This run uses the IHP SG13G2 PDK with a modified .lib file. The gates' delay, capacitance and power values were changed, so the results differ from those of the original IHP SG13G2. The other PDK files (.lef, .gds, wire RC) are unchanged.

<file path="config.mk">
export PLATFORM = ihp-sg13g2
export DESIGN_NAME = ili_spi_arbiter
export DESIGN_NICKNAME = d
export VERILOG_FILES = /design/src/rtl/ili_spi_arbiter.sv
export SDC_FILE = /design/constraint.sdc
export NUM_CORES = 1
export LEC_CHECK = 0
export ABC_CLOCK_PERIOD_IN_PS = 1220
export BUFFER_PORTS_ARGS = -buffer_cell sg13g2_buf_2
export CAP_MARGIN = 10
export CORE_AREA = 20 20 83 86
export CTS_CLUSTER_DIAMETER = 50
export DETAILED_ROUTE_END_ITERATION = 10
export DIE_AREA = 0 0 103 106
export LIB_FILES = /design/modified/sg13g2_stdcell_typ_1p20V_25C.lib
export MAX_ROUTING_LAYER = Metal4
export RECOVER_POWER = 50
export SYNTH_ARGS = -nofsm -noshare
export SYNTH_HDL_FRONTEND = slang
export SYNTH_SLANG_ARGS = --single-unit
</file>
<file path="constraint.sdc">
create_clock -name clk_i -period 1.22 [get_ports clk_i]
set_clock_uncertainty 0.1 [all_clocks]
set_input_delay 0.244 -clock clk_i [delete_from_list [all_inputs] [get_ports clk_i]]
set_output_delay 0.244 -clock clk_i [all_outputs]
set_load 0.02 [all_outputs]
</file>
<file path="src/rtl/ili_spi_arbiter.sv">
// Round-robin arbiter sharing one ILI9341 SPI byte transmitter between a command
// sequencer (req0) and a pixel engine (req1), framing each burst with chip-select.
module ili_spi_arbiter #(
  parameter int unsigned DW       = 8,
  parameter int unsigned CS_SETUP = 1,
  parameter int unsigned CS_GAP   = 2
) (
  input  logic          clk_i,
  input  logic          rst_ni,

  input  logic          req0_valid_i,
  input  logic [DW-1:0] req0_data_i,
  input  logic          req0_dc_i,
  input  logic          req0_last_i,
  output logic          req0_ready_o,

  input  logic          req1_valid_i,
  input  logic [DW-1:0] req1_data_i,
  input  logic          req1_dc_i,
  input  logic          req1_last_i,
  output logic          req1_ready_o,

  output logic          tx_valid_o,
  output logic [DW-1:0] tx_data_o,
  output logic          tx_dc_o,
  input  logic          tx_ready_i,
  input  logic          tx_idle_i,

  output logic          cs_o,
  output logic [1:0]    grant_o,
  output logic          busy_o
);

  localparam int unsigned CntMax = (CS_SETUP > CS_GAP) ? CS_SETUP : CS_GAP;
  localparam int unsigned CntW   = $clog2(CntMax + 1);

  localparam logic [CntW-1:0] SetupLoad = CntW'(CS_SETUP - 1);
  localparam logic [CntW-1:0] GapLoad   = CntW'(CS_GAP - 1);
  localparam logic [CntW-1:0] CntOne    = CntW'(1);

  localparam logic [2:0] StIdle  = 3'd0;
  localparam logic [2:0] StSetup = 3'd1;
  localparam logic [2:0] StXfer  = 3'd2;
  localparam logic [2:0] StDrain = 3'd3;
  localparam logic [2:0] StGap   = 3'd4;

  logic [2:0]      state_q, state_d;
  logic [CntW-1:0] cnt_q, cnt_d;
  logic [1:0]      grant_q, grant_d;
  logic            rr_q, rr_d;  // 0 favours req0, 1 favours req1
  logic            cs_q, cs_d;

  logic            sel_valid;
  logic [DW-1:0]   sel_data;
  logic            sel_dc;
  logic            sel_last;
  logic            in_xfer;
  logic            xfer_fire;
  logic            win1;

  // Mux of the granted requester; only meaningful while a grant is held.
  always_comb begin
    if (grant_q[1]) begin
      sel_valid = req1_valid_i;
      sel_data  = req1_data_i;
      sel_dc    = req1_dc_i;
      sel_last  = req1_last_i;
    end else begin
      sel_valid = req0_valid_i;
      sel_data  = req0_data_i;
      sel_dc    = req0_dc_i;
      sel_last  = req0_last_i;
    end
  end

  assign in_xfer   = (state_q == StXfer);
  assign xfer_fire = in_xfer & sel_valid & tx_ready_i;
  assign win1      = req1_valid_i & (~req0_valid_i | rr_q);

  always_comb begin
    state_d = state_q;
    cnt_d   = cnt_q;
    grant_d = grant_q;
    rr_d    = rr_q;
    cs_d    = cs_q;
    case (state_q)
      StIdle: begin
        if (req0_valid_i | req1_valid_i) begin
          grant_d = win1 ? 2'b10 : 2'b01;
          cs_d    = 1'b0;
          cnt_d   = SetupLoad;
          state_d = StSetup;
        end
      end
      StSetup: begin
        if (cnt_q == '0) begin
          state_d = StXfer;
        end else begin
          cnt_d = cnt_q - CntOne;
        end
      end
      StXfer: begin
        // A stalled requester keeps the bus: no timeout, no re-arbitration.
        if (xfer_fire & sel_last) begin
          state_d = StDrain;
        end
      end
      StDrain: begin
        if (tx_idle_i) begin
          cs_d    = 1'b1;
          grant_d = 2'b00;
          cnt_d   = GapLoad;
          rr_d    = grant_q[0];
          state_d = StGap;
        end
      end
      StGap: begin
        if (cnt_q == '0) begin
          state_d = StIdle;
        end else begin
          cnt_d = cnt_q - CntOne;
        end
      end
      default: begin
        state_d = StIdle;
        cnt_d   = '0;
        grant_d = 2'b00;
        cs_d    = 1'b1;
      end
    endcase
  end

  always_ff @(posedge clk_i or negedge rst_ni) begin
    if (!rst_ni) begin
      state_q <= StIdle;
      cnt_q   <= '0;
      grant_q <= 2'b00;
      rr_q    <= 1'b0;
      cs_q    <= 1'b1;
    end else begin
      state_q <= state_d;
      cnt_q   <= cnt_d;
      grant_q <= grant_d;
      rr_q    <= rr_d;
      cs_q    <= cs_d;
    end
  end

  assign tx_valid_o   = in_xfer & sel_valid;
  assign tx_data_o    = in_xfer ? sel_data : '0;
  assign tx_dc_o      = in_xfer ? sel_dc : 1'b1;
  assign req0_ready_o = in_xfer & grant_q[0] & req0_valid_i & tx_ready_i;
  assign req1_ready_o = in_xfer & grant_q[1] & req1_valid_i & tx_ready_i;
  assign cs_o         = cs_q;
  assign grant_o      = grant_q;
  assign busy_o       = (state_q != StIdle);

  grant_onehot_a : assert property (@(posedge clk_i) disable iff (!rst_ni) $onehot0(grant_q));

  grant_stable_a : assert property (@(posedge clk_i) disable iff (!rst_ni)
    (state_q == StSetup || state_q == StXfer) |=> $stable(grant_q));

  cs_frame_a : assert property (@(posedge clk_i) disable iff (!rst_ni)
    (cs_q == (state_q == StIdle || state_q == StGap)));

endmodule

</file>
<file path="ihp-sg13g2_excerpts/config.mk">
# Some lines of ihp-sg13g2/config.mk
# The design's config.mk overrides what is set with ?=.
export DONT_USE_CELLS += \
sg13g2_lgcp_1 \
sg13g2_sighold \
sg13g2_slgcp_1 \
sg13g2_dfrbp_2
export IO_PLACER_V ?= Metal2
export IO_PLACER_H ?= Metal3
export MIN_ROUTING_LAYER    ?= Metal2
export MAX_ROUTING_LAYER    ?= Metal5
</file>
<file path="ihp-sg13g2_excerpts/tech.lef">
# Some lines of ihp-sg13g2/lef/sg13g2_tech.lef
LAYER Metal2
  TYPE ROUTING ;
  DIRECTION VERTICAL ;
  PITCH 0.48 ;
  WIDTH 0.20 ;
END Metal2
LAYER Metal3
  TYPE ROUTING ;
  DIRECTION HORIZONTAL ;
  PITCH 0.42 ;
  WIDTH 0.20 ;
END Metal3
LAYER Metal4
  TYPE ROUTING ;
  DIRECTION VERTICAL ;
  PITCH 0.48 ;
  WIDTH 0.20 ;
END Metal4
LAYER Metal5
  TYPE ROUTING ;
  DIRECTION HORIZONTAL ;
  PITCH 0.42 ;
  WIDTH 0.20 ;
END Metal5
# Some lines of ihp-sg13g2/lef/sg13g2_stdcell.lef
SITE CoreSite
  CLASS CORE ;
  SIZE 0.48 BY 3.78 ;
END CoreSite
</file>
<file path="ihp-sg13g2_excerpts/setRC.tcl">
# Some lines of ihp-sg13g2/setRC.tcl
# Resistance in kohm and capacitance in pF, per um of wire. Final timing uses extracted values instead.
set_layer_rc -layer Metal2 -resistance 2.53519E-03 -capacitance 1.69121E-04
set_layer_rc -layer Metal3 -resistance 1.54329E-03 -capacitance 1.82832E-04
set_layer_rc -layer Metal4 -resistance 6.31424E-04 -capacitance 1.66454E-04
set_layer_rc -layer Metal5 -resistance 6.84051E-04 -capacitance 8.57431E-05
set_wire_rc -signal -resistance 2.07259E-03 -capacitance 1.73072E-04
set_wire_rc -clock -resistance 2.48603E-03 -capacitance 1.44812E-04
</file>
<file path="ihp-sg13g2_excerpts/modified/cells.lib">
/* Modified .lib (not the original IHP SG13G2 values) */
/* Excerpt of the modified library that the flow read. Cells: for some kinds of gate, the type with
   the most total area after synthesis of run 1. Some cells of the worst setup path after synthesis
   of run 1 are included. Some of that path's arcs have their delay table, with only the index
   points near the path's slews and loads. The other tables are samples, cut to their first index
   points. Other cells, attributes and tables are omitted. */
/* /design/modified/sg13g2_stdcell_typ_1p20V_25C.lib (modified) */
library (sg13g2_stdcell_typ_1p20V_25C) {
  delay_model : table_lookup;
  capacitive_load_unit (1,pf);
  leakage_power_unit : "1pW";
  time_unit : "1ns";
  voltage_unit : "1V";
  nom_voltage : 1.2;
  power_lut_template (POWER_7x7ds1) {
    variable_1 : input_transition_time;
    variable_2 : total_output_net_capacitance;
  }
  lu_table_template (TIMING_DELAY_7x7ds1) {
    variable_1 : input_net_transition;
    variable_2 : total_output_net_capacitance;
  }
  power_lut_template (passive_POWER_7x1ds1) {
    variable_1 : input_transition_time;
  }
  cell (sg13g2_a21oi_1) {
    area : 9.072;
    cell_leakage_power : 160.268;
    pin (Y) {
      direction : "output";
      function : "!((A1*A2)+B1)";
      timing () {
        related_pin : "A2";
        timing_sense : negative_unate;
        timing_type : combinational;
        cell_fall (TIMING_DELAY_7x7ds1) {
          index_1 ("0.0186, 0.0966, 0.174");
          index_2 ("0.001, 0.0234");
          values ( \
            "0.0625288, 0.197687", \
            "0.103711, 0.251084", \
            "0.130782, 0.29733" \
          );
        }
      }
      internal_power () {
        related_pin : "B1";
        rise_power (POWER_7x7ds1) {
          index_1 ("0.0186, 0.0966, 0.174");
          index_2 ("0.001, 0.0234");
          values ( \
            "0.0034615, 0.00415215", \
            "0.00336975, 0.00376802", \
            "0.00360745, 0.00364986" \
          );
        }
      }
    }
    pin (A1) {
      direction : "input";
      capacitance : 0.00265225;
    }
    pin (A2) {
      direction : "input";
      capacitance : 0.00268355;
    }
    pin (B1) {
      direction : "input";
      capacitance : 0.0025329;
    }
  }
  cell (sg13g2_and2_1) {
    area : 9.072;
    cell_leakage_power : 266.963;
    pin (X) {
      direction : "output";
      function : "(A*B)";
      timing () {
        related_pin : "A";
        timing_sense : positive_unate;
        timing_type : combinational;
        cell_rise (TIMING_DELAY_7x7ds1) {
          index_1 ("0.0186, 0.0966");
          index_2 ("0.001, 0.0234");
          values ( \
            "0.0636456, 0.129679", \
            "0.0945477, 0.161515" \
          );
        }
      }
    }
    pin (A) {
      direction : "input";
      capacitance : 0.00259341;
    }
    pin (B) {
      direction : "input";
      capacitance : 0.00258684;
    }
  }
  cell (sg13g2_buf_16) {
    area : 45.36;
    cell_leakage_power : 3255.67;
    pin (X) {
      direction : "output";
      function : "A";
    }
    pin (A) {
      direction : "input";
      capacitance : 0.0138104;
    }
  }
  cell (sg13g2_buf_2) {
    area : 9.072;
    pin (X) {
      direction : "output";
      function : "A";
      timing () {
        related_pin : "A";
        timing_sense : positive_unate;
        timing_type : combinational;
        cell_rise (TIMING_DELAY_7x7ds1) {
          index_1 ("0.0186, 0.0966, 0.174");
          index_2 ("0.001, 0.0468, 0.078");
          values ( \
            "0.0790563, 0.177945, 0.239653", \
            "0.131847, 0.232259, 0.2939", \
            "0.166004, 0.268505, 0.33024" \
          );
        }
      }
    }
    pin (A) {
      direction : "input";
      capacitance : 0.0021216;
    }
  }
  cell (sg13g2_dfrbpq_1) {
    area : 48.9888;
    cell_leakage_power : 1163.98;
    pin (Q) {
      direction : "output";
      function : "IQ";
      timing () {
        related_pin : "CLK";
        timing_sense : non_unate;
        timing_type : rising_edge;
        cell_rise (TIMING_DELAY_7x7ds1) {
          index_1 ("0.0186, 0.0966");
          index_2 ("0.0234, 0.039");
          values ( \
            "0.261436, 0.312549", \
            "0.306448, 0.357698" \
          );
        }
      }
    }
    pin (CLK) {
      direction : "input";
      capacitance : 0.00254811;
      internal_power () {
        rise_power (passive_POWER_7x1ds1) {
          index_1 ("0.0186, 0.0966, 0.174");
          values ( \
            "0.017233, 0.0166304, 0.0166716" \
          );
        }
      }
    }
    pin (D) {
      direction : "input";
      capacitance : 0.00130605;
    }
    pin (RESET_B) {
      direction : "input";
      capacitance : 0.00467973;
    }
    ff (IQ,IQN) {
      clear : "RESET_B'";
      clocked_on : "CLK";
      next_state : "D";
    }
  }
  cell (sg13g2_inv_1) {
    area : 5.4432;
    cell_leakage_power : 107.105;
    pin (Y) {
      direction : "output";
      function : "!(A)";
      timing () {
        related_pin : "A";
        timing_sense : negative_unate;
        timing_type : combinational;
        cell_rise (TIMING_DELAY_7x7ds1) {
          index_1 ("0.0186, 0.0966, 0.174");
          index_2 ("0.001, 0.0234, 0.039");
          values ( \
            "0.0199478, 0.08235, 0.124293", \
            "0.0386384, 0.123558, 0.167172", \
            "0.0479755, 0.156199, 0.2049" \
          );
        }
      }
    }
    pin (A) {
      direction : "input";
      capacitance : 0.0029248;
    }
  }
  cell (sg13g2_mux2_1) {
    area : 18.144;
    cell_leakage_power : 413.85;
    pin (X) {
      direction : "output";
      function : "(!S*A0)+(S*A1)";
      timing () {
        related_pin : "A0";
        timing_sense : positive_unate;
        timing_type : combinational;
        cell_rise (TIMING_DELAY_7x7ds1) {
          index_1 ("0.0186, 0.0966");
          index_2 ("0.001, 0.0234");
          values ( \
            "0.0832059, 0.157582", \
            "0.120608, 0.195335" \
          );
        }
      }
    }
    pin (A0) {
      direction : "input";
      capacitance : 0.00222444;
    }
    pin (A1) {
      direction : "input";
      capacitance : 0.00230769;
    }
    pin (S) {
      direction : "input";
      capacitance : 0.00404025;
    }
  }
  cell (sg13g2_nand2_1) {
    area : 7.2576;
    cell_leakage_power : 173.866;
    pin (Y) {
      direction : "output";
      function : "!(A*B)";
      timing () {
        related_pin : "A";
        timing_sense : negative_unate;
        timing_type : combinational;
        cell_rise (TIMING_DELAY_7x7ds1) {
          index_1 ("0.0186, 0.0966, 0.174");
          index_2 ("0.001, 0.0234");
          values ( \
            "0.0258985, 0.0990207", \
            "0.0498244, 0.147645", \
            "0.0617644, 0.186171" \
          );
        }
      }
    }
    pin (A) {
      direction : "input";
      capacitance : 0.00300137;
    }
    pin (B) {
      direction : "input";
      capacitance : 0.00309724;
    }
  }
  cell (sg13g2_nor2_1) {
    area : 7.2576;
    cell_leakage_power : 154.238;
    pin (Y) {
      direction : "output";
      function : "!(A+B)";
      timing () {
        related_pin : "B";
        timing_sense : negative_unate;
        timing_type : combinational;
        cell_rise (TIMING_DELAY_7x7ds1) {
          index_1 ("0.0186, 0.0966, 0.174");
          index_2 ("0.001, 0.0234, 0.039");
          values ( \
            "0.034026, 0.161169, 0.247658", \
            "0.0559856, 0.19506, 0.281646", \
            "0.0678472, 0.226991, 0.314812" \
          );
        }
      }
      internal_power () {
        related_pin : "B";
        rise_power (POWER_7x7ds1) {
          index_1 ("0.0186, 0.0966, 0.174");
          index_2 ("0.001, 0.0234");
          values ( \
            "0.00218997, 0.00259958", \
            "0.00210819, 0.00235125", \
            "0.00225926, 0.00232957" \
          );
        }
      }
    }
    pin (A) {
      direction : "input";
      capacitance : 0.00240214;
    }
    pin (B) {
      direction : "input";
      capacitance : 0.00230606;
    }
  }
  cell (sg13g2_o21ai_1) {
    area : 9.072;
    cell_leakage_power : 279.874;
    pin (Y) {
      direction : "output";
      function : "!((A1+A2)*B1)";
      timing () {
        related_pin : "A1";
        timing_sense : negative_unate;
        timing_type : combinational;
        cell_rise (TIMING_DELAY_7x7ds1) {
          index_1 ("0.0186, 0.0966");
          index_2 ("0.001, 0.0234, 0.039");
          values ( \
            "0.0721888, 0.241517, 0.357463", \
            "0.102976, 0.276515, 0.392766" \
          );
        }
      }
    }
    pin (A1) {
      direction : "input";
      capacitance : 0.00330412;
    }
    pin (A2) {
      direction : "input";
      capacitance : 0.00327379;
    }
    pin (B1) {
      direction : "input";
      capacitance : 0.00314544;
    }
  }
  cell (sg13g2_or2_1) {
    area : 9.072;
    cell_leakage_power : 210.258;
    pin (X) {
      direction : "output";
      function : "(A+B)";
      timing () {
        related_pin : "A";
        timing_sense : positive_unate;
        timing_type : combinational;
        cell_rise (TIMING_DELAY_7x7ds1) {
          index_1 ("0.0186, 0.0966, 0.174");
          index_2 ("0.001, 0.0234");
          values ( \
            "0.049039, 0.106437", \
            "0.0813714, 0.139224", \
            "0.102222, 0.160832" \
          );
        }
      }
    }
    pin (A) {
      direction : "input";
      capacitance : 0.00212313;
    }
    pin (B) {
      direction : "input";
      capacitance : 0.00197552;
    }
  }
  cell (sg13g2_xor2_1) {
    area : 14.5152;
    cell_leakage_power : 462.043;
    pin (X) {
      direction : "output";
      function : "(A^B)";
      timing () {
        related_pin : "A";
        timing_sense : non_unate;
        timing_type : combinational;
        cell_rise (TIMING_DELAY_7x7ds1) {
          index_1 ("0.0186, 0.0966, 0.174");
          index_2 ("0.001, 0.0234");
          values ( \
            "0.0569644, 0.184947", \
            "0.0847194, 0.217054", \
            "0.101704, 0.244081" \
          );
        }
      }
    }
    pin (A) {
      direction : "input";
      capacitance : 0.00476857;
    }
    pin (B) {
      direction : "input";
      capacitance : 0.00426256;
    }
  }
}
</file>
# results with the modified .lib
Word level (Yosys, flattened, before mapping)
Cells that the tools add are included.
{"block": "totals", "register_bits": 9, "latchBits": 0, "ramBits": 0, "romBits": 0, "input_bits": 26, "out_inout_bits": 16, "elab_cells": 63, "n_memories": 0}
{"block": "op_classes", "add_sub_neg": 1, "n_mul": 0, "div": 0, "n_lt_le_gt_ge": 0, "eq_ne": 10, "shift": 0, "n_mux": 23, "bitwise_logic": 15, "reduce_logical": 9}
{"operator": "$mux W8", "n": 2}
{"operator": "$mux W3", "n": 5}
{"operator": "$pmux W3 S5", "n": 1}
{"operator": "$mux W2", "n": 6}
{"operator": "$and A1 B1 Y1", "n": 10}
{"operator": "$ne A2 B2 Y1 const B", "n": 5}
{"operator": "$pmux W2 S4", "n": 1}
{"operator": "$eq A3 B2 Y1 const B", "n": 2}
{"operator": "$mux W1", "n": 6}
{"operator": "$pmux W2 S3", "n": 1}
{"operator": "$reduce_and A5 Y1", "n": 1}
{"operator": "$reduce_and A4 Y1", "n": 1}
{"operator": "$eq A3 B1 Y1 const B", "n": 1}
{"operator": "$eq A3 B3 Y1 const B", "n": 1}
{"operator": "$logic_not A3 Y1", "n": 1}
{"operator": "$not A1 Y1", "n": 3}
{"operator": "$pmux W1 S3", "n": 1}
{"operator": "$reduce_and A3 Y1", "n": 1}
{"operator": "$reduce_bool A3 Y1", "n": 1}
{"operator": "$reduce_or A3 Y1", "n": 1}
{"operator": "$logic_not A2 Y1", "n": 1}
{"operator": "$ne A2 B1 Y1 const B", "n": 1}
{"operator": "$or A1 B1 Y1", "n": 2}
{"operator": "$reduce_and A2 Y1", "n": 1}
{"operator": "other kinds (2)", "n": 2}

Logic depth before layout (Yosys ltp)
Gate-level depths: netlist of run 1.
{"block": "logic_depth", "word_depth": 6, "depth_mapped": 4, "depth_no_buf": 3}

Worst setup path after synthesis of run 1
OpenSTA, ideal clock, no wires.
{"block": "synth_path", "path_kind": "reg-to-output", "startpoint": "reg grant_q[1], in the netlist grant_o[1]", "endpoint": "out tx_data_o[6]", "arrival_time_ns": 0.919, "required_time_ns": 0.876, "slack_ns": -0.043, "path_stages_with_launch": 5, "path_buffers": 2, "cell_sequence": "dfrbpq_1 > buf_2 > buf_2 > a21oi_1 > nor2_1"}
{"block": "synth_between", "elab_chain_len": 2}
{"element": "start, declared", "line_no": "49", "source": "logic [1:0] grant_q, grant_d;"}
{"element": "start signal, assigned", "line_no": "143", "source": "grant_q <= grant_d;"}
{"element": "$mux W8", "line_no": "63", "source": "if (grant_q[1]) begin"}
{"element": "$mux W8", "line_no": "150", "source": "assign tx_data_o = in_xfer ? sel_data : '0;"}
{"element": "end, declared", "line_no": "24", "source": "output logic [DW-1:0] tx_data_o,"}
Every way passes these cells.

Final worst setup path of run 1
{"block": "layout_path", "startpoint": "reg state_q[2]", "endpoint": "out tx_data_o[0]"}
{"block": "layout_between", "elab_chain_len": 2}
{"element": "start, declared", "line_no": "47", "source": "logic [2:0] state_q, state_d;"}
{"element": "start signal, assigned", "line_no": "135", "source": "state_q <= StIdle;"}
{"element": "start signal, assigned", "line_no": "141", "source": "state_q <= state_d;"}
{"element": "$eq A3 B2 Y1", "line_no": "76", "source": "assign in_xfer = (state_q == StXfer);"}
{"element": "$mux W8", "line_no": "150"}
Every way passes these cells.

The excerpt's cells in the synthesized netlist of run 1
{"cell": "dfrbpq_1", "n": 9, "total_area_um2": 440.9}
{"cell": "nor2_1", "n": 14, "total_area_um2": 101.6}
{"cell": "a21oi_1", "n": 10, "total_area_um2": 90.7}
{"cell": "and2_1", "n": 5, "total_area_um2": 45.4}
{"cell": "buf_16", "n": 1, "total_area_um2": 45.4}
{"cell": "o21ai_1", "n": 5, "total_area_um2": 45.4}
{"cell": "inv_1", "n": 7, "total_area_um2": 38.1}
{"cell": "nand2_1", "n": 5, "total_area_um2": 36.3}
{"cell": "buf_2", "n": 3, "total_area_um2": 27.2}
{"cell": "mux2_1", "n": 1, "total_area_um2": 18.1}
{"cell": "or2_1", "n": 2, "total_area_um2": 18.1}
{"cell": "xor2_1", "n": 1, "total_area_um2": 14.5}
{"cell": "types not in the excerpt (14)", "n": 34, "total_area_um2": 388.2}
{"cell": "total", "n": 97, "total_area_um2": 1309.9}

Slew, load and delay along the worst setup path after synthesis of run 1
OpenSTA, ideal clock, no wires.
{"block": "synth_launch", "path_kind": "reg-to-output", "launch_clock_arrival_ns": 0.0000}
{"cell": "dfrbpq_1", "pins": "CLK to Q", "edge_in_out": "rise to rise", "in_slew_ns": 0.0000, "load_pF": 0.0271, "arc_delay_ns": 0.2629}
{"cell": "buf_2", "pins": "A to X", "edge_in_out": "rise to rise", "in_slew_ns": 0.1393, "load_pF": 0.0244, "arc_delay_ns": 0.2025}
{"cell": "buf_2", "pins": "A to X", "edge_in_out": "rise to rise", "in_slew_ns": 0.0900, "load_pF": 0.0269, "arc_delay_ns": 0.1841}
{"cell": "a21oi_1", "pins": "A2 to Y", "edge_in_out": "rise to fall", "in_slew_ns": 0.0945, "load_pF": 0.0022, "arc_delay_ns": 0.1108}
{"cell": "nor2_1", "pins": "B to Y", "edge_in_out": "fall to rise", "in_slew_ns": 0.0605, "load_pF": 0.0200, "arc_delay_ns": 0.1591}
{"block": "synth_capture", "arrival_time_ns": 0.9194, "required_time_ns": 0.8760, "slack_ns": -0.0434}

# results with the modified .lib
==> flow_metrics.env, run 1 <==
export IMPL_synthTopCellsByCount="nor2_1, a21oi_1, nor2b_1"
export IMPL_setup_violations=13
export IMPL_pwr_density_cell_nw_per_um2=1200
export IMPL_fin_util=0.570
export IMPL_grtUsagemetal2=0.159
export IMPL_ant_nets=0
export IMPL_synth_sequential_area_ratio=0.337
export IMPL_clockRootBuffer="buf_2"
export IMPL_grt_first_pass_wirelength_um=6190
export IMPL_drive_gt1_frac=0.555
export IMPL_busiest_layer="Metal2"
export IMPL_fp_coreArea_um2=3770
export IMPL_setup_ws_ps=-106
export IMPL_die_y_um=106
export IMPL_syn_area_per_cell_um2=13.5
export IMPL_hp_class="input pin to flop"
export IMPL_period_needed_ps=1330
export IMPL_port_buffers=41
export IMPL_die_area_um2=10900
export IMPL_path_class="flop to output port"
export IMPL_worst_pin_slew_ps=294
export IMPL_synthCells=97
export IMPL_ff_latch_area_um2=448
export IMPL_gr_usage_metal3=0.0648
export IMPL_fmax_mhz=754
export IMPL_post_route_drc_count=0
export IMPL_drt_pass1_iterations=4
export IMPL_clkSinkCount=9
export IMPL_route_vias_total=857
export IMPL_gp_congestion=0.668
export IMPL_path_max_fanout=8
export IMPL_cts_tree="built"
export IMPL_viasPerCell=5.53
export IMPL_yosys_area_top_type_share=0.337
export IMPL_worstSetupStartpointType="flop"
export IMPL_synth_top_cells_by_area="dfrbpq_1, nor2_1, a21oi_1, nor2b_1, a21o_1"
export IMPL_grt_antenna_before_repair=0
export IMPL_pin_count=42
export IMPL_grt_usage=0.0735
export IMPL_finalHoldViolCount=0
export IMPL_drt_iter0_markers=73
export IMPL_grt_overflow=0
export IMPL_synth_fp_nets=123
export IMPL_place_hpwl_um=2980
export IMPL_cts_made_buffers=3
export IMPL_grt_max_degree=9
export IMPL_slew_viol_final=0
export IMPL_clk_pin_slew_ps=70
export IMPL_maxCapViolations=0
export IMPL_clkLatencyLatePin_ps=220
export IMPL_status="complete, but fails checks"
export IMPL_ctsHoldBuffers=0
export IMPL_post_drt_wl_per_cell_um=26.2
export IMPL_synth_area_um2=1310
export IMPL_start_util=0.347
export IMPL_rows=16
export IMPL_htreeDepth=1
export IMPL_required_ps=880
export IMPL_clk_path_buf_depth=2
export IMPL_synth_distinct_cells=26
export IMPL_finalWirelength_um=4060
export IMPL_synth_seq_cells=9
export IMPL_place_ws_ps=20.2
export IMPL_synth_main_ff_cell="dfrbpq_1"
export IMPL_period_share=1.09
export IMPL_arrival_ps=980
export IMPL_fill_cells=223
export IMPL_yosys_warnings=1
export IMPL_antenna_cells=0
export IMPL_die_x_um=103
export IMPL_multi_input_comb_area_um2=855
export IMPL_final_instance_count_excl_fill=155
export IMPL_critPathCaptureType="output port"
export IMPL_first_global_vias=898
export IMPL_nets=182
export IMPL_p_leak_uw=0.219
export IMPL_synth_most_common_cell="nor2_1"
export IMPL_rsz0062_at_grt="true"
export IMPL_dp_cells=144
export IMPL_syn_to_final_growth_pct=64.1
export IMPL_synth_largest_area_cell="dfrbpq_1"
export IMPL_irDropWorstVdd_uv=9110
export IMPL_grtUsagemetal4=0
export IMPL_nWellTaps=0
export IMPL_failed_checks="negative setup slack"
export IMPL_drv_fanout=0
export IMPL_maxSlewHeadroom=0.883
==> registers in the layout (all words and copies together), names as in the netlist <==
name and flops:
state_q 3, cnt_q 2, grant_o 2, cs_o 1, rr_q 1
==> placed cells by master (no fill, tap or decap), drive strengths merged <==
cell type / count
nor4: 1
or2: 2
buf: 62
a221oi: 2
nand4: 2
nor3: 3
o21ai: 5
and3: 2
or3: 1
nand3: 1
nor2b: 10
a22oi: 2
nand2: 5
nand2b: 2
inv: 8
xor2: 1
and2: 5
mux2: 1
a21o: 6
dfrbpq: 9
a21oi: 10
nor2: 14
and4: 1
==> area by class of cell <==
| cell class | instances | share of cell area |
|---|---|---|
| clock buffers | 3 | 0.0127 |
| inverters | 7 | 0.0177 |
| multi-input cells | 76 | 0.397 |
| clock inverters | 1 | 0.00253 |
| repair buffers | 59 | 0.361 |
| flip-flops and latches | 9 | 0.208 |
==> cell families after synthesis <==
group / count (synthesis) / synth area share
flops: 9 / 0.337
compound gates: 25 / 0.201
buf+inv: 12 / 0.102
simple gates: 49 / 0.335
mux: 1 / 0.0139
xor+xnor: 1 / 0.0111
==> critical path, stage by stage, from the launching register on <==
cell,delay (ps)
dfrbpq_2,250
nor2_2,80
nand2_2,80
buf_8,140
nor2_2,70
buf_8,120
==> metal layers <==
layer   wire, um  vias up
Metal4        85        0
Metal2      2530      375
Metal5         0        -
Metal1         -      452
Metal3      1450       30
==> where the power goes <==
group	switching, uW	total, uW	internal, uW
sequential	83.4	978	895
combinational	559	1480	923
clock	59.6	129	69.1
total	702	2590	1890
==> per-stage QoR <==
stage / hold slack [ps] / area, um2 / power [uW] / setup TNS (ps)
after floorplan: 210 / 1330 / 1660 / 0
after detailed placement: 253 / 1670 / 1880 / 0
after CTS: 224 / 2100 / 2530 / -1140
after global routing: 248 / 2150 / 2710 / -2290
after global placement: 231 / 1670 / 1860 / 0
final: 257 / 2150 / 2590 / -1180
==> final timing paths <==
check                      slack [ps]            to         start  cells past startpoint
max reg2reg                        10    grant_o[1]    state_q[2]                      5
min in group asynchronous         380    state_q[0]        rst_ni                      1
max in group asynchronous         470      cnt_q[0]        rst_ni                      2
min reg2reg                       270      cnt_q[1]      cnt_q[1]                      2
min                               260    grant_o[1]  req1_valid_i                      3
max                              -110  tx_data_o[0]    state_q[2]                      5
==> repair_timing <==
item,in CTS,in global routing
pin swaps,10,11
endpoints found under the setup margin,14,19
setup buffers,5,2
gates resized for setup,49,8
Note: power is estimated with default switching activity, not from simulation.
==> inputs of run 2 (changes only) <==
==> constraint.sdc (replaced) <==
create_clock -name clk_i -period 1.22 [get_ports clk_i]
set_clock_uncertainty 0.1 [all_clocks]
set_input_delay 0 -clock clk_i [delete_from_list [all_inputs] [get_ports clk_i]]
set_output_delay 0 -clock clk_i [all_outputs]
set_load 0.02 [all_outputs]
# results with the modified .lib
==> run 2 against run 1 <==
Compared with the run above: the run now ends clean; core utilization down 9.1 points; combinational power down 30%; total power down 17%; worst hold slack worse by 220 ps; register-to-register slack better by 20 ps; die area unchanged; final cell count down 3.9%; critical path type is now flop to flop; first-iteration DRC count down 19%.
==> flow_metrics.env, run 2 (synthesized netlist as in run 1, its figures left out) <==
export IMPL_worst_pin_slew_ps=211
export IMPL_drv_fanout=0
export IMPL_hold_slack_ps=34.2
export IMPL_pin_count=42
export IMPL_worstPathCellList="buf_1 > nor3_2 > a22oi_1 > a21o_1"
export IMPL_regMostFlops="state_q"
export IMPL_period_needed_ps=1190
export IMPL_final_cell_mix="buf_2, nor2_1, buf_1"
export IMPL_drt_pass1_iterations=4
export IMPL_grt_first_pass_wirelength_um=5610
export IMPL_drt_iter0_markers=59
export IMPL_pwr_density_cell_nw_per_um2=1190
export IMPL_place_ws_ps=109
export IMPL_path_class="flop to flop"
export IMPL_rows=16
export IMPL_antenna_cells=0
export IMPL_clk_path_buf_depth=2
export IMPL_clkSinkCount=9
export IMPL_viasPerCell=5.52
export IMPL_finalWirelength_um=3660
export IMPL_die_area_um2=10900
export IMPL_gp_congestion=0.816
export IMPL_stdcell_area_um2=1810
export IMPL_clockRootBuffer="buf_2"
export IMPL_path_max_fanout=5
export IMPL_final_common_cell="buf_2"
export IMPL_post_drt_wl_per_cell_um=24.5
export IMPL_required_ps=1220
export IMPL_grt_antenna_before_repair=0
export IMPL_finalSetupTns_ps=0
export IMPL_die_x_um=103
export IMPL_cpLargestDelayFamily="compound AO/OA/AOI/OAI gates"
export IMPL_crit_path_max_incr_delay_ps=260
export IMPL_maxCapViolations=0
export IMPL_critPathSlowestCell="dfrbpq_2"
export IMPL_cts_tree="built"
export IMPL_place_area_um2=1640
export IMPL_htreeDepth=1
export IMPL_first_global_vias=865
export IMPL_syn_to_final_growth_pct=37.8
export IMPL_clkLatencyLatePin_ps=230
export IMPL_drive_gt1_frac=0.342
export IMPL_period_share=0.978
export IMPL_grt_max_degree=9
export IMPL_nWellTaps=0
export IMPL_port_buffers=41
export IMPL_seq_power_share=0.454
export IMPL_pwr_share_clk=0.063
export IMPL_fp_coreArea_um2=3770
export IMPL_grt_usage=0.0663
export IMPL_route_vias_total=822
export IMPL_grt_overflow=0
export IMPL_status="completed"
export IMPL_slew_viol_final=0
export IMPL_fmax_mhz=838
export IMPL_worst_path_buf_inv=1
export IMPL_power_frac_comb=0.483
export IMPL_power_uw=2140
export IMPL_irDropWorstVdd_uv=5700
export IMPL_clk_pin_slew_ps=80
export IMPL_cts_made_buffers=3
export IMPL_worstSetupStartpointType="flop"
export IMPL_hp_class="input pin to flop"
export IMPL_place_hpwl_um=2930
export IMPL_setup_violations=0
export IMPL_intPower_uw=1530
export IMPL_ant_nets=0
export IMPL_arrival_ps=1200
export IMPL_finalHoldViolCount=0
export IMPL_nets=176
export IMPL_p_sw_uw=615
export IMPL_fill_cells=248
export IMPL_setup_ws_ps=26.3
export IMPL_critPathCaptureType="flop"
export IMPL_post_route_drc_count=0
export IMPL_die_y_um=106
export IMPL_maxSlewHeadroom=0.916
export IMPL_p_leak_uw=0.233
export IMPL_start_util=0.347
export IMPL_switching_share=0.287
export IMPL_largest_reg_flops=3
==> run 2: area by class of cell <==
cell class / count / area (um2) / share of cell area
Clock buffer: 3 / 27.2 / 0.0151
Sequential cell: 9 / 448 / 0.248
Clock inverter: 1 / 5.44 / 0.00302
Multi-Input combinational cell: 76 / 749 / 0.415
Timing Repair Buffer: 53 / 537 / 0.297
Inverter: 7 / 38.1 / 0.0211
==> run 2: metal layers <==
metal,GRT usage,routed length [um]
Metal2,0.115,1790
Metal4,0,85
Metal5,-,0
Metal3,0.0787,1780
==> run 2: stage by stage <==
stage / utilization / std cells
6_report: 0.478 / 149
5_1_grt: 0.478 / 149
4_1_cts: 0.464 / 148
3_5_place_dp: 0.436 / 141
3_3_place_gp: 0.436 / 141
2_1_floorplan: - / 97
==> run 2: repair_timing <==
| item | CTS | global route |
|---|---|---|
| setup buffers | 0 | 3 |
| gates resized for setup | 6 | 12 |
| hold buffers | 3 | 0 |
| pin swaps | 0 | 1 |
| setup endpoints to repair | 9 | 15 |
| endpoints found under the hold margin | 6 | 0 |
==> run 2: final timing paths <==
check | startpoint | endpoint | slack, ps | cells past startpoint
hold reg to reg | cnt_q[1] | cnt_q[1] | 270 | 2
setup reg to reg | state_q[2] | grant_o[1] | 30 | 4
hold / removal | req0_valid_i | cnt_q[0] | 30 | 4
setup / recovery | state_q[2] | grant_o[1] | 30 | 4
min in group asynchronous | rst_ni | state_q[2] | 520 | 2
max in group asynchronous | rst_ni | grant_o[1] | 170 | 3
==> run 2: worst register-to-register path, stage delays in order, from the launching register on <==
cell and delay [ps]:
dfrbpq_2 260, buf_1 120, nor3_2 150, a22oi_1 210, a21o_1 220
==> run 2: power groups by stage <==
stage | combinational (uW) | sequential (uW) | clock (uW)
2_1_floorplan | 683 | 950 | 0
3_3_place_gp | 865 | 966 | 0
3_5_place_dp | 877 | 968 | 0
4_1_cts | 940 | 957 | 137
5_1_grt | 1120 | 983 | 151
6_report | 1040 | 972 | 135
==> inputs of run 3 (changes only) <==
--- a/config.mk
+++ b/config.mk
@@ -5,6 +5,7 @@
 export SDC_FILE = /design/constraint.sdc
 export NUM_CORES = 1
 export LEC_CHECK = 0
+export ABC_AREA = 1
 export ABC_CLOCK_PERIOD_IN_PS = 1220
 export BUFFER_PORTS_ARGS = -buffer_cell sg13g2_buf_2
 export CAP_MARGIN = 10
# results with the modified .lib
==> run 3 against run 2 <==
Compared with the run above: clock-buffer cell count stayed put; critical endpoint is now tx_data_o[2]; final cell count rose by 17%; combinational power grew 9%; worst hold slack is essentially flat.
==> flow_metrics.env, run 3 <==
export IMPL_arrival_ps=1090
export IMPL_route_vias_total=842
export IMPL_synthCells=116
export IMPL_p_leak_uw=0.228
export IMPL_period_share=0.975
export IMPL_power_frac_comb=0.506
export IMPL_dp_cells=160
export IMPL_grt_antenna_before_repair=0
export IMPL_synth_top_cells_by_area="dfrbpq_1, nand2_1, nor2_1, inv_1, nor2_2"
export IMPL_largest_reg_flops=3
export IMPL_antenna_cells=0
export IMPL_final_common_cell="buf_2"
export IMPL_fp_coreArea_um2=3770
export IMPL_syn_area_per_cell_um2=11.5
export IMPL_critPathCaptureType="output port"
export IMPL_final_cell_mix="buf_2, nand2_1, nor2_1"
export IMPL_pin_count=42
export IMPL_synth_sequential_area_ratio=0.329
export IMPL_grt_overflow=0
export IMPL_die_area_um2=10900
export IMPL_synth_main_ff_cell="dfrbpq_1"
export IMPL_regMostFlops="state_q"
export IMPL_grt_first_pass_wirelength_um=4970
export IMPL_clkSinkCount=9
export IMPL_syn_to_final_growth_pct=46.5
export IMPL_synth_distinct_cells=20
export IMPL_seq_power_share=0.438
export IMPL_slew_viol_final=0
export IMPL_hp_class="input pin to flop"
export IMPL_maxCapViolations=0
export IMPL_finalSetupTns_ps=0
export IMPL_finalWirelength_um=3480
export IMPL_rows=16
export IMPL_clk_path_buf_depth=2
export IMPL_cts_tree="built"
export IMPL_rsz0062_at_grt="true"
export IMPL_status="completed"
export IMPL_synth_area_um2=1340
export IMPL_path_class="flop to output port"
export IMPL_setup_violations=0
export IMPL_clkLatencyLatePin_ps=220
export IMPL_final_instance_count_excl_fill=174
export IMPL_ant_nets=0
export IMPL_finalHoldViolCount=0
export IMPL_place_hpwl_um=2800
export IMPL_yosys_area_top_type_share=0.329
export IMPL_irDropWorstVdd_uv=6040
export IMPL_first_global_vias=856
export IMPL_drt_iter0_markers=57
export IMPL_nWellTaps=0
export IMPL_post_drt_wl_per_cell_um=20.0
export IMPL_port_buffers=41
export IMPL_grt_usage=0.0585
export IMPL_worstPathCellList="inv_1 > buf_8 > nand2_1 > a21oi_2 > buf_8"
export IMPL_worst_pin_slew_ps=170
export IMPL_worstSetupStartpointType="flop"
export IMPL_drv_fanout=0
export IMPL_drive_gt1_frac=0.437
export IMPL_die_x_um=103
export IMPL_post_route_drc_count=0
export IMPL_gp_congestion=0.736
export IMPL_htreeDepth=1
export IMPL_synth_largest_area_cell="dfrbpq_1"
export IMPL_nets=201
export IMPL_clk_pin_slew_ps=70
export IMPL_cts_made_buffers=3
export IMPL_viasPerCell=4.84
export IMPL_crit_path_max_incr_delay_ps=260
export IMPL_pwr_share_clk=0.056
export IMPL_path_max_fanout=5
export IMPL_maxSlewHeadroom=0.932
export IMPL_critPathSlowestCell="dfrbpq_2"
export IMPL_switching_share=0.304
export IMPL_yosys_warnings=1
export IMPL_crit_path_frequent_cell="buf_8"
export IMPL_synth_most_common_cell="nand2_1"
export IMPL_start_util=0.355
export IMPL_grt_max_degree=8
export IMPL_synth_fp_nets=142
export IMPL_p_sw_uw=680
export IMPL_required_ps=1120
export IMPL_pwr_density_cell_nw_per_um2=1140
export IMPL_die_y_um=106
export IMPL_drt_pass1_iterations=4
export IMPL_period_needed_ps=1190
export IMPL_synthTopCellsByCount="nand2_1, nor2_1, inv_1"
export IMPL_intPower_uw=1560
export IMPL_synth_seq_cells=9
export IMPL_fmax_mhz=841
export IMPL_clockRootBuffer="buf_2"
-- run 3: worst paths after layout --
check	to	from	depth (start not counted)	slack, ps
min	grant_o[1]	req0_valid_i	4	30
max in group asynchronous	cnt_q[0]	rst_ni	3	220
min in group asynchronous	grant_o[1]	rst_ni	2	520
min reg2reg	cnt_q[1]	cnt_q[1]	2	230
max reg2reg	cs_o	state_q[2]	8	110
max	tx_data_o[2]	grant_o[1]	5	30
-- run 3: per-stage QoR --
stage,instance area [um2],utilization,hold slack [ps],total power (uW),setup slack (ps)
CTS,1830,0.484,34.1,2060,1.70
global placement,1710,0.454,174,1850,170
global route,1960,0.520,58.2,2370,-46.4
detailed placement,1710,0.454,176,1860,137
floorplan,1340,-,-9.46,1600,262
finish,1960,0.520,33.7,2240,30.6
-- run 3: critical path, delay by kind of cell, from the launching register on --
family	cells	cell delay (ps)
DFF	1	260
buffers and inverters	3	400
and+or+nand+nor	1	90
AOI/OAI and AO/OA	1	130
-- run 3: layout make-up --
cell class | instances | area (um2)
clock buffer | 3 | 27.2
clock inverter | 1 | 5.44
fill | 225 | 1810
inverter | 16 | 96.2
multi-input combinational | 88 | 793
sequential | 9 | 448
timing repair buffer | 57 | 591
-- run 3: logic make-up after synthesis --
group                  Yosys count  synth area share
buffers and inverters           19            0.0989
AOI/OAI and AO/OA               11            0.0867
and+or+nand+nor                 77             0.485
DFF                              9             0.329
-- run 3: metal layers --
layer	GRT usage	vias up	share of wire	routed length [um]
Metal5	-	-	0	0
Metal3	0.0787	9	0.51	1780
Metal1	-	476	-	-
Metal4	0	0	0.0095	33
Metal2	0.0887	357	0.48	1670
-- run 3: timing repair --
| item | in CTS | in global routing |
|---|---|---|
| pin swaps | 1 | 2 |
| endpoints found under the setup margin | 7 | 20 |
| setup buffers | 3 | 5 |
| gates resized for setup | 6 | 16 |
| hold buffers | 2 | 0 |
| endpoints found under the hold margin | 5 | 0 |
-- run 3: power groups by stage --
stage                     sequential, uW  clock [uW]  combinational [uW]
after detailed placement             990           0                 874
after global placement               985           0                 862
final                                979         126                1130
after CTS                            974         127                 957
after floorplan                      990           0                 605
after global routing                 986         143                1250
